[src/rtl/ram_pkg.sv]
// rtl/ram_pkg.sv - shared sizing constants and word type for the 16x4 RAM
package ram_pkg;

  localparam int DEF_ADDR_WIDTH = 4;
  localparam int DEF_DATA_WIDTH = 4;
  localparam int DEF_DEPTH      = 1 << DEF_ADDR_WIDTH;

  typedef logic [DEF_DATA_WIDTH-1:0] word_t;

endpackage

[src/rtl/ram_4bit_rw_array.sv]
// rtl/ram_4bit_rw_array.sv - reset-clearable register file with write enable and async read port
module ram_4bit_rw_array
  import ram_pkg::*;
#(
  parameter int ADDR_WIDTH = DEF_ADDR_WIDTH,
  parameter int DATA_WIDTH = DEF_DATA_WIDTH
) (
  input  logic                  clk,
  input  logic                  rst_n,
  input  logic                  we_i,
  input  logic [ADDR_WIDTH-1:0] addr_i,
  input  logic [DATA_WIDTH-1:0] wdata_i,
  output logic [DATA_WIDTH-1:0] rdata_o
);

  localparam int DEPTH = 1 << ADDR_WIDTH;

  logic [DATA_WIDTH-1:0] mem_q [DEPTH];

  // Storage: cleared by reset, written only when we_i is a definite 1
  // (an unknown enable falls through to "no write" so contents stay intact).
  always_ff @(posedge clk or negedge rst_n) begin
    if (!rst_n) begin
      for (int i = 0; i < DEPTH; i++) begin
        mem_q[i] <= '0;
      end
    end else if (we_i) begin
      mem_q[addr_i] <= wdata_i;
    end
  end

  assign rdata_o = mem_q[addr_i];

endmodule

[src/rtl/ram_4bit_rw.sv]
// rtl/ram_4bit_rw.sv - 16x4 single-port RAM with registered read data
module ram_4bit_rw
  import ram_pkg::*;
#(
  parameter int ADDR_WIDTH = DEF_ADDR_WIDTH,
  parameter int DATA_WIDTH = DEF_DATA_WIDTH
) (
  input  logic                  clk,
  input  logic                  rst_n,
  input  logic [ADDR_WIDTH-1:0] address,
  input  logic [DATA_WIDTH-1:0] data_in,
  input  logic                  rw,
  output logic [DATA_WIDTH-1:0] data_out
);

  logic [DATA_WIDTH-1:0] rdata;
  logic [DATA_WIDTH-1:0] data_out_q;
  logic [DATA_WIDTH-1:0] data_out_d;

  ram_4bit_rw_array #(
    .ADDR_WIDTH(ADDR_WIDTH),
    .DATA_WIDTH(DATA_WIDTH)
  ) u_array (
    .clk    (clk),
    .rst_n  (rst_n),
    .we_i   (rw),
    .addr_i (address),
    .wdata_i(data_in),
    .rdata_o(rdata)
  );

  // Output next-state: writes hold the previous read value; anything else
  // (including an unknown rw) is treated as a read of the addressed word.
  always_comb begin
    data_out_d = rdata;
    if (rw) begin
      data_out_d = data_out_q;
    end
  end

  // Read data register, cleared asynchronously with the storage.
  always_ff @(posedge clk or negedge rst_n) begin
    if (!rst_n) begin
      data_out_q <= '0;
    end else begin
      data_out_q <= data_out_d;
    end
  end

  assign data_out = data_out_q;

endmodule

[config.mk]
export PLATFORM = ihp-sg13g2
export DESIGN_NAME = ram_4bit_rw
export DESIGN_NICKNAME = d
export VERILOG_FILES = /design/src/rtl/ram_pkg.sv /design/src/rtl/ram_4bit_rw_array.sv /design/src/rtl/ram_4bit_rw.sv
export SDC_FILE = /design/constraint.sdc
export NUM_CORES = 1
export LEC_CHECK = 0
export ABC_AREA = 1
export BUFFER_PORTS_ARGS = -buffer_cell sg13g2_buf_2
export CAP_MARGIN = 40
export CORE_MARGIN = 20
export CORE_UTILIZATION = 55
export CTS_CLUSTER_DIAMETER = 30
export CTS_CLUSTER_SIZE = 5
export DETAILED_ROUTE_END_ITERATION = 7
export PLACE_DENSITY = 0.75
export SYNTH_ARGS = -nofsm -noshare
export SYNTH_HDL_FRONTEND = slang
export SYNTH_SLANG_ARGS = --single-unit
[constraint.sdc]
create_clock -name clk -period 1.6 [get_ports clk]
set_input_delay 0.08 -clock clk [delete_from_list [all_inputs] [get_ports clk]]
set_output_delay 0.08 -clock clk [all_outputs]
set_load 0.05 [all_outputs]
## Word level (Yosys, flattened, before mapping)

Index checks and enable logic that the tools add are counted.
Widths: inputs -> output; s select.

| storage, ports and cells | value |
|---|---|
| word-level logic and storage cells | 27 |
| register bits after elaboration | 68 |
| input port bits | 11 |
| output and inout port bits | 4 |

| operators by class | value |
|---|---|
| reduce and logical (&&, ||, !) cells | 1 |
| mux-type cells | 6 |
| $lt $le $gt $ge | 2 |
| bitwise gates (word level) | 1 |

Operators by type and width:

| kind | count |
|---|---|
| $bwmux 64 | 1 |
| $bmux 4 s4 | 1 |
| $demux 4 s4 | 1 |
| $mux 4 | 3 |
| $ge 5x5->1 const B | 1 |
| $lt 5x1->1 const B | 1 |
| $not 4->5 | 1 |
| $logic_and 1x1->1 | 1 |

## Logic depth before layout (Yosys ltp)

Gate-level depths: netlist of run 1.

| depth | value |
|---|---|
| word-level depth | 6 |
| gate-level depth with buffers | 11 |

## By module

From an unflattened synthesis of run 1, not the netlist that was laid out.

| second synthesis, totals | value |
|---|---|
| cell total of the unflattened synthesis | 403 |
| area, all modules | 6210.7 µm² |

By module, submodules not included:

| module | times used | area each (µm²) | cells each | seq. area each (µm²) |
|---|---|---|---|---|
| ram_4bit_rw_array | 1 | 5887.7 | 386 | 3135.3 |
| ram_4bit_rw | 1 | 323.0 | 17 | 196.0 |

## Least setup slack after synthesis of run 1

No wires, ideal clock.

| path | value |
|---|---|
| path type | input to register |
| start point | input address[1] |
| end point | register u_array.mem_q[12] (netlist name) |
| path buffers | 3 |
| stages | 6 |
| required time | 1.470 ns |
| path slack | 0.783 ns |
| arrival time | 0.687 ns |
| library setup time | 0.130 ns |
| path through | buf_8 > buf_16 > buf_16 > nor3_2 > nand2_2 > o21ai_1 |

| between the ends | value |
|---|---|
| word-level cells in the longest chain between the ends | 6 |
| elaborated cells on any way between the ends | 7 |
| those cells by class | 2 x order compare; 3 x mux; 1 x bitwise; 1 x reduce/logical |

RTL lines:

| item | line | source |
|---|---|---|
| start: declaration | ram_4bit_rw.sv:10 | `input logic [ADDR_WIDTH-1:0] address,` |
| $not 4->5 (implied by the code) (*) | ram_4bit_rw_array.sv:28 | `mem_q[addr_i] <= wdata_i;` |
| $ge 5x5->1 (implied by the code) / $lt 5x1->1 (equally long branches) | ram_4bit_rw_array.sv:28 |  |
| $logic_and 1x1->1 (implied by the code) | ram_4bit_rw_array.sv:28 |  |
| $mux 4 (implied by the code) | ram_4bit_rw_array.sv:28 |  |
| $demux 4 s4 (*) | ram_4bit_rw_array.sv:28 |  |
| $bwmux 64 (*) | ram_4bit_rw_array.sv:28 |  |
| end signal: indexed assignment | ram_4bit_rw_array.sv:28 |  |
| end: declaration | ram_4bit_rw_array.sv:18 | `logic [DATA_WIDTH-1:0] mem_q [DEPTH];` |

Every way passes the cells marked *; elsewhere a longest branch is shown, timed or not.
A chain may end at the register's enable or synchronous reset.

==> results of run 1 <==
## worst max-delay path by stage
| stage | to | from | slack (ns) |
|---|---|---|---|
| final | u_array.mem_q[18] | rw | 0.64 |
| after global routing | u_array.mem_q[59] | rw | 0.56 |
| after CTS | u_array.mem_q[53] | rw | 0.65 |
| after detailed placement | data_out[1] | address[0] | 0.36 |
| after global placement | data_out[0] | address[0] | 0.37 |
| after floorplan | u_array.mem_q[12] | address[1] | 0.78 |
## Yosys cell counts
cell | n | share of area
nand2_1 | 117 | 0.14
dfrbpq_1 | 68 | 0.54
nor2_1 | 63 | 0.074
o21ai_1 | 40 | 0.059
nand3_1 | 38 | 0.056
a21oi_1 | 24 | 0.035
inv_1 | 10 | 0.0088
nand2_2 | 10 | 0.018
nor2_2 | 9 | 0.016
buf_1 | 6 | 0.0070
buf_2 | 4 | 0.0059
nor2b_1 | 4 | 0.0059
buf_8 | 3 | 0.011
buf_16 | 2 | 0.015
inv_4 | 2 | 0.0035
nor3_2 | 2 | 0.0053
buf_4 | 1 | 0.0023
inv_2 | 1 | 0.0012
## area by class of cell
type,count,share of cell area
Clock buffer,17,0.0576
Timing Repair Buffer,51,0.0624
Inverter,13,0.0123
Sequential cell,68,0.490
Clock inverter,12,0.00960
Multi-Input combinational cell,307,0.369
## cell families (layout without fill, tap and decap cells)
group,count (synthesis),after routing,synth area share
simple gates,243,243,0.312
flops,68,68,0.539
compound gates,64,64,0.0940
buf+inv,29,93,0.0549
## routing by layer
metal,vias up,GRT usage,part of all wire
Metal5,-,0,0
Metal4,0,0,0.032
Metal3,64,0.126,0.47
Metal1,1482,-,-
Metal2,1327,0.184,0.50
## power breakdown
group | internal [mW] | switching (mW) | total (mW)
Clock | 0.776 | 0.493 | 1.27
Combinational | 0.185 | 0.298 | 0.483
Sequential | 2.75 | 0.121 | 2.87
## state kept, by name, summed over array words and instances, names as in the netlist
| register | flops |
|---|---|
| data_out | 4 |
| u_array.mem_q | 64 |
## worst register-to-register path: stages, from the launching register on
cell	delay, ns
dfrbpq_1	0.18
nand3_1	0.05
nand2_1	0.08
nor2_1	0.08
nor2b_1	0.05
nor2_1	0.11
nand2_1	0.08
nand2_1	0.04
nand2_1	0.04
## metrics by stage
step / cell area [µm²] / worst slack (ns) / utilization / cells
after global placement: 6300 / 0.372 / 0.584 / 436
after floorplan: 6180 / 0.783 / - / 404
after detailed placement: 6300 / 0.357 / 0.584 / 436
after global routing: 6800 / 0.564 / 0.631 / 468
after CTS: 6800 / 0.648 / 0.631 / 468
final: 6800 / 0.638 / 0.631 / 468
==> impl_metrics.csv, run 1 <==
group,metric,value,unit
routing,dr.pass1.iters,4,
global_routing,grt_antenna_before_repair,0,
die,die_w,146,µm
worst_setup_path,r2r_start,"u_array.mem_q[32]",
power_and_ir_drop,p_per_area,679,nW/µm²
sta,setup_tns,0,ns
clocking,insertion_delay,0.34,ns
worst_setup_path,r2r-end,"data_out[0]",
sta,drv_fanout,1,
routing,num_vias,2873,
die,core-area,10800,µm²
routing,wl_metal2,5.50,mm
clocking,cts_setup_buffers,0,
placed_design,hpwl,7.98,mm
worst_setup_path,critPathLaunchType,"input pin",
synth,synth_cell_types,18,
die,die_area,21300,µm²
routing,drc,0,
status,violations,"max-fanout violations",
routing,drt_wl_total,11.0,mm
cells_and_area,drive_gt1_frac,0.120,
sta,rsz0062_at_grt,"false",
die,taps,0,
sta,slew_headroom,0.872,
clocking,ctsHoldBuffers,3,
min_path,hp-class,"input pin to register",
clocking,cts.clk_slew.worst_paths,0.03,ns
cells_and_area,area_delta_synth_final,10.1,%
cells_and_area,seqCellArea,3330,µm²
worst_setup_path,reg2reg_slack,0.78,ns
global_routing,grt_start_max_net_pins,17,
clocking,root_buffer,"buf_4",
worst_setup_path,worstPathArrival,1.16,ns
sta,finalHoldViolCount,0,
global_routing,grt_pass1_wl,18.1,mm
min_path,hold_end,"u_array.mem_q[41]",
placed_design,gp_congestion,0.478,
synth,mappedNetlistArea,6180,µm²
synth,synth_fp_nets,415,
sta,fmax,1040,MHz
routing,ant_nets,0,
routing,drt_iter0_drc,200,
routing,wl_metal4,349,µm
cells_and_area,multiInputGateArea,2510,µm²
power_and_ir_drop,irDropWorstVdd,0.00694,V
global_routing,grt_util_all_layers,0.0757,
sta,finalCritPeriodShare,0.601,
routing,viasPerCell,6.14,
synth,yosys_warnings,1,
worst_setup_path,worst-setup-path-type,"input pin to register",
clocking,cts_tree,"built",
worst_setup_path,reg2reg_depth,8,
sta,skew,0.00593,ns
cells_and_area,final_common_cell,"nand2_1",
cells_and_area,fillers,590,
sta,setup_violations,0,
min_path,worstHoldStart,"data_in[1]",
worst_setup_path,cp_cell_sequence,"dlygate4sd3_1 > buf_2 > inv_2 > nor3_2 > nand2_2 > o21ai_1",
routing,routed-wl-metal3,5.12,mm
sta,worst_pin_slew,0.320,ns
sta,hold_slack,0.0440,ns
die,io_pins,15,
global_routing,grt_pass1_vias,2915,
worst_setup_path,crit_path_top_delay_cell,"dlygate4sd3_1",
synth,syn_inst,404,
sta,drv_slew,0,
sta,final.min_clock_period,0.962,ns
clocking,numCtsBuffers,17,
worst_setup_path,cp_num_cells,6,
worst_setup_path,max_stage_delay,0.35,ns
clocking,cts_resized,0,
cells_and_area,final_cell_mix,"117 x nand2_1, 68 x dfrbpq_1, 63 x nor2_1, 40 x o21ai_1, 38 x nand3_1",
worst_setup_path,end_kind,"register",
cells_and_area,diodes,0,
power_and_ir_drop,leakage,279,nW
global_routing,overflow,0,
clocking,cts.sinks,68,
run,cap_violations,0,
clocking,cts.path.max_buffers,2,
worst_setup_path,cp_max_fo,8,
routing,wl_per_cell,23.4,µm
die,die_h,146,µm
cells_and_area,nets,469,
worst_setup_path,worstPathRequired,1.79,ns
synth,synth_seq_area_share,0.539,
synth,synth.avg_cell_area,15.3,µm²
status,status,"finished with violations",
die,initial_utilization,0.573,
min_path,min_path_cells,3,
die,rows,27,
power_and_ir_drop,power,4.62,mW
placed_design,portBuffers,14,
synth,synth.ff_latch_count,68,
clocking,htree_levels,4,
worst_setup_path,critPathBufInv,3,
worst_setup_path,cp_top_family,"buffers and inverters",
(Power assumes the default switching activity.)
==> run 2, diff against run 1 <==
clock period = 0.9 ns   (was 1.6 ns; I/O delays follow)
==> impl_metrics.csv, run 2 (synthesis gave the netlist of run 1 again) <==
group,metric,value,unit
status,violations,"max-fanout violations",
sta,rsz0062_at_grt,"false",
die,taps,0,
placed_design,dp_cells,451,
global_routing,grt_util_all_layers,0.0733,
worst_setup_path,cp_max_fo,8,
cells_and_area,fillers,559,
sta,final.min_clock_period,0.809,ns
worst_setup_path,reg2reg_depth,8,
cells_and_area,nets,487,
min_path,worstHoldStart,"address[2]",
clocking,root_buffer,"buf_4",
routing,wl_metal4,235,µm
cells_and_area,final_common_cell,"nand2_1",
routing,drt_wl_total,10.8,mm
die,io_pins,15,
clocking,htree_levels,4,
routing,wl_per_cell,22.2,µm
worst_setup_path,end_kind,"register",
sta,hold_slack,0.112,ns
worst_setup_path,cp_cell_sequence,"dlygate4sd3_1 > buf_2 > buf_2 > nand2_2 > nor2_2 > nor2_1 > a21oi_1",
die,die_h,146,µm
global_routing,grt_pass1_wl,17.4,mm
die,rows,27,
routing,wl_metal2,5.67,mm
clocking,cts_resized,0,
sta,setup_violations,0,
routing,drt_iter0_drc,171,
run,cap_violations,0,
routing,drc,0,
sta,skew,0.00442,ns
cells_and_area,final_util,0.661,
global_routing,grt_pass1_vias,2864,
die,die_w,146,µm
sta,drv_fanout,1,
clocking,insertion_delay,0.34,ns
cells_and_area,seqCellArea,3330,µm²
worst_setup_path,cpMostUsedCell,"buf_2",
placed_design,hpwl,8.02,mm
sta,finalHoldViolCount,0,
routing,dr.pass1.iters,4,
clocking,cts_tree,"built",
placed_design,portBuffers,14,
die,initial_utilization,0.573,
routing,routed-wl-metal3,4.86,mm
routing,ant_nets,0,
sta,drv_slew,0,
clocking,cts.sinks,68,
cells_and_area,area_delta_synth_final,15.2,%
clocking,numCtsBuffers,17,
sta,worst_pin_slew,0.248,ns
worst_setup_path,cp_top_family,"buffers and inverters",
worst_setup_path,reg2reg_slack,0.11,ns
worst_setup_path,r2r_start,"u_array.mem_q[41]",
worst_setup_path,worstPathRequired,1.11,ns
clocking,cts.path.max_buffers,2,
worst_setup_path,worstPathArrival,1.01,ns
power_and_ir_drop,irDropWorstVdd,0.0180,V
cells_and_area,final_cell_count_no_fill,486,
power_and_ir_drop,leakage,268,nW
global_routing,grt_antenna_before_repair,0,
placed_design,gp_congestion,0.473,
sta,finalCritPeriodShare,0.899,
min_path,min_path_cells,5,
global_routing,grt_start_max_net_pins,17,
min_path,hold_end,"u_array.mem_q[16]",
die,core-area,10800,µm²
routing,num_vias,2838,
worst_setup_path,crit_path_top_delay_cell,"dlygate4sd3_1",
worst_setup_path,max_stage_delay,0.34,ns
worst_setup_path,r2r-end,"data_out[1]",
sta,slew_headroom,0.901,
cells_and_area,largest_reg_flops,64,
routing,viasPerCell,5.84,
cells_and_area,regMostFlops,"u_array.mem_q",
worst_setup_path,critPathLaunchType,"input pin",
cells_and_area,drive_gt1_frac,0.173,
clocking,cts.clk_slew.worst_paths,0.03,ns
min_path,hp-class,"input pin to register",
cells_and_area,diodes,0,
global_routing,overflow,0,
cells_and_area,multiInputGateArea,2510,µm²
worst_setup_path,critPathBufInv,3,
worst_setup_path,worst-setup-path-type,"input pin to register",
power_and_ir_drop,p_per_area,1160,nW/µm²
sta,fmax,1240,MHz
die,die_area,21300,µm²
cells_and_area,final_cell_mix,"117 x nand2_1, 68 x dfrbpq_1, 63 x nor2_1, 40 x o21ai_1, 38 x nand3_1",
status,status,"finished with violations",
run 2: stage by stage:
| step | total power [mW] | setup slack, ns | cell area, µm² | setup TNS [ns] |
|---|---|---|---|---|
| 4_1_cts | 8.30 | 0.0245 | 7100 | 0 |
| 2_1_floorplan | 5.70 | 0.118 | 6180 | 0 |
| 3_5_place_dp | 6.03 | -0.0961 | 6580 | -2.78 |
| 3_3_place_gp | 5.99 | -0.0674 | 6580 | -1.99 |
| 6_report | 8.26 | 0.0907 | 7120 | 0 |
| 5_1_grt | 8.57 | 0.0114 | 7120 | 0 |
run 2: worst max path at each step:
stage	cells after the start	start	end	slack (ns)
after floorplan	6	address[1]	u_array.mem_q[12]	0.12
after global placement	7	address[1]	u_array.mem_q[48]	-0.07
after detailed placement	7	address[0]	u_array.mem_q[38]	-0.1
after CTS	6	rw	u_array.mem_q[49]	0.02
after global routing	8	u_array.mem_q[38]	data_out[2]	0.01
final	7	rw	u_array.mem_q[9]	0.09
run 2: cell type report:
class,instances,share of cell area
Timing Repair Buffer,69,0.104
Inverter,13,0.0117
Sequential cell,68,0.468
Clock inverter,12,0.00917
Clock buffer,17,0.0550
Multi-Input combinational cell,307,0.352
run 2: tightest hold or removal path, delay by kind of cell:
kind	cells	cell delay [ns]
buffers and inverters	2	0.16
AND/OR/NAND/NOR	2	0.14
AO/OA/AOI/OAI	1	0.06
run 2: where the power goes:
group          switching, mW  internal, mW  total [mW]
Combinational          0.523         0.373       0.896
Clock                  0.878          1.38        2.26
Sequential             0.220          4.89        5.11
Total                   1.62          6.64        8.26
run 2: timing repair:
| item | in CTS | in global routing |
|---|---|---|
| hold endpoints to repair | 11 | 0 |
| endpoints found under the setup margin | 0 | 9 |
| setup buffers | 0 | 2 |
| hold buffers | 4 | 0 |
run 2: metal layers:
metal | track usage | share of wire | vias to the layer above
Metal5 | 0 | 0.00056 | -
Metal4 | 0 | 0.022 | 2
Metal3 | 0.116 | 0.45 | 56
Metal2 | 0.185 | 0.53 | 1267
Metal1 | - | - | 1513
==> run 3, diff against run 2 <==
clock period = 1 ns   (was 0.9 ns; I/O delays follow)
==> impl_metrics.csv, run 3 (synthesis gave the netlist of run 1 again) <==
group,metric,value,unit
die,die_h,146,µm
cells_and_area,multiInputGateArea,2510,µm²
clocking,htree_levels,4,
global_routing,grt_pass1_vias,2968,
sta,skew,0.00320,ns
cells_and_area,final_cell_mix,"117 x nand2_1, 68 x dfrbpq_1, 63 x nor2_1, 40 x o21ai_1, 40 x buf_1",
cells_and_area,final_util,0.652,
cells_and_area,final_common_cell,"nand2_1",
global_routing,grt_start_max_net_pins,17,
routing,num_vias,2933,
routing,wl_per_cell,21.9,µm
sta,finalHoldViolCount,0,
sta,slew_headroom,0.916,
routing,dr.pass1.iters,4,
cells_and_area,fillers,574,
sta,fmax,1140,MHz
placed_design,hpwl,8.21,mm
die,initial_utilization,0.573,
worst_setup_path,r2r_start,"u_array.mem_q[18]",
power_and_ir_drop,irDropWorstVdd,0.0136,V
sta,hold_slack,0.0920,ns
worst_setup_path,worst-setup-path-type,"input pin to register",
die,die_area,21300,µm²
routing,ant_nets,0,
worst_setup_path,critPathLaunch,"rw",
sta,drv_slew,0,
worst_setup_path,cp_cell_sequence,"dlygate4sd3_1 > buf_2 > inv_2 > nor3_2 > buf_1 > nand2_2 > o21ai_1",
worst_setup_path,reg2reg_depth,8,
sta,rsz0062_at_grt,"false",
clocking,cts_tree,"built",
worst_setup_path,cp_max_fo,8,
global_routing,grt_util_all_layers,0.0737,
cells_and_area,area_delta_synth_final,13.7,%
routing,routed-wl-metal3,4.89,mm
routing,routed.top_layer,"Metal5",
routing,viasPerCell,6.03,
sta,drv_fanout,1,
min_path,min_path_cells,5,
cells_and_area,drive_gt1_frac,0.134,
sta,setup_tns,0,ns
worst_setup_path,max_stage_delay,0.35,ns
routing,drt_iter0_drc,128,
sta,final.setup.worst_slack,0.124,ns
run,cap_violations,0,
clocking,insertion_delay,0.34,ns
global_routing,grt_antenna_before_repair,0,
worst_setup_path,end_kind,"register",
cells_and_area,diodes,0,
worst_setup_path,reg2reg_slack,0.23,ns
die,die_w,146,µm
routing,drt_wl_total,10.6,mm
worst_setup_path,r2r-end,"data_out[2]",
die,io_pins,15,
die,core-area,10800,µm²
clocking,cts.clk_slew.worst_paths,0.03,ns
global_routing,overflow,0,
clocking,numCtsBuffers,17,
cells_and_area,largest_reg_flops,64,
clocking,cts.sinks,68,
power_and_ir_drop,p_per_area,1060,nW/µm²
placed_design,gp_congestion,0.478,
worst_setup_path,crit_path_top_delay_cell,"dlygate4sd3_1",
global_routing,grt_pass1_wl,17.7,mm
status,status,"finished with violations",
min_path,hold_end,"u_array.mem_q[3]",
sta,finalCritPeriodShare,0.876,
die,taps,0,
routing,wl_metal4,459,µm
worst_setup_path,worstPathRequired,1.19,ns
cells_and_area,regMostFlops,"u_array.mem_q",
routing,drc,0,
clocking,root_buffer,"buf_4",
placed_design,portBuffers,14,
clocking,cts.path.max_buffers,2,
routing,wl_metal2,5.26,mm
sta,final.min_clock_period,0.876,ns
sta,setup_violations,0,
cells_and_area,seqCellArea,3330,µm²
worst_setup_path,worstPathArrival,1.07,ns
power_and_ir_drop,leakage,269,nW
worst_setup_path,critPathLaunchType,"input pin",
status,violations,"max-fanout violations",
min_path,hp-class,"input pin to register",
min_path,worstHoldStart,"address[3]",
die,rows,27,
sta,worst_pin_slew,0.211,ns
placed_design,place_ws,0.0366,ns
cells_and_area,nets,487,
[run 3: cell type report]
cell class / instances / area share
sequential: 68 / 0.474
inverter: 13 / 0.0119
clock inverter: 12 / 0.00930
clock buffer: 17 / 0.0558
multi-input combinational: 307 / 0.357
timing repair buffer: 69 / 0.0917
[run 3: per-stage QoR]
stage	area (µm²)	instances	power [mW]
5_1_grt	7020	486	7.70
2_1_floorplan	6180	404	5.13
3_5_place_dp	6470	450	5.41
6_report	7020	486	7.42
3_3_place_gp	6470	450	5.38
4_1_cts	7010	484	7.46
[run 3: what timing repair did]
item / in CTS / in global routing
setup buffers: 0 / 2
setup endpoints to repair: 0 / 5
endpoints found under the hold margin: 11 / 0
hold buffers: 5 / 0
gates resized for setup: 0 / 0
[run 3: worst max-delay path by stage]
stage               slack [ns]                end  cells after the start
detailed placement        0.04        data_out[1]                     11
global placement          0.04        data_out[1]                     11
CTS                       0.06   u_array.mem_q[2]                      6
floorplan                 0.21  u_array.mem_q[12]                      6
finish                    0.12  u_array.mem_q[30]                      7
global route              0.05  u_array.mem_q[30]                      7
[run 3: per-layer routing]
metal / up-vias / global-route usage
Metal1: 1518 / -
Metal5: - / 0
Metal3: 73 / 0.119
Metal4: 3 / 0
Metal2: 1339 / 0.183
[run 3: power breakdown]
part | switching (mW) | total [mW] | internal, mW
clock | 0.791 | 2.03 | 1.24
sequential | 0.204 | 4.60 | 4.40
combinational | 0.465 | 0.786 | 0.321
total | 1.46 | 7.42 | 5.96
[run 3: critical path, delay by kind of cell]
| kind | cells | cell delay, ns |
|---|---|---|
| simple gates | 2 | 0.23 |
| buf+inv | 4 | 0.65 |
| compound gates | 1 | 0.14 |
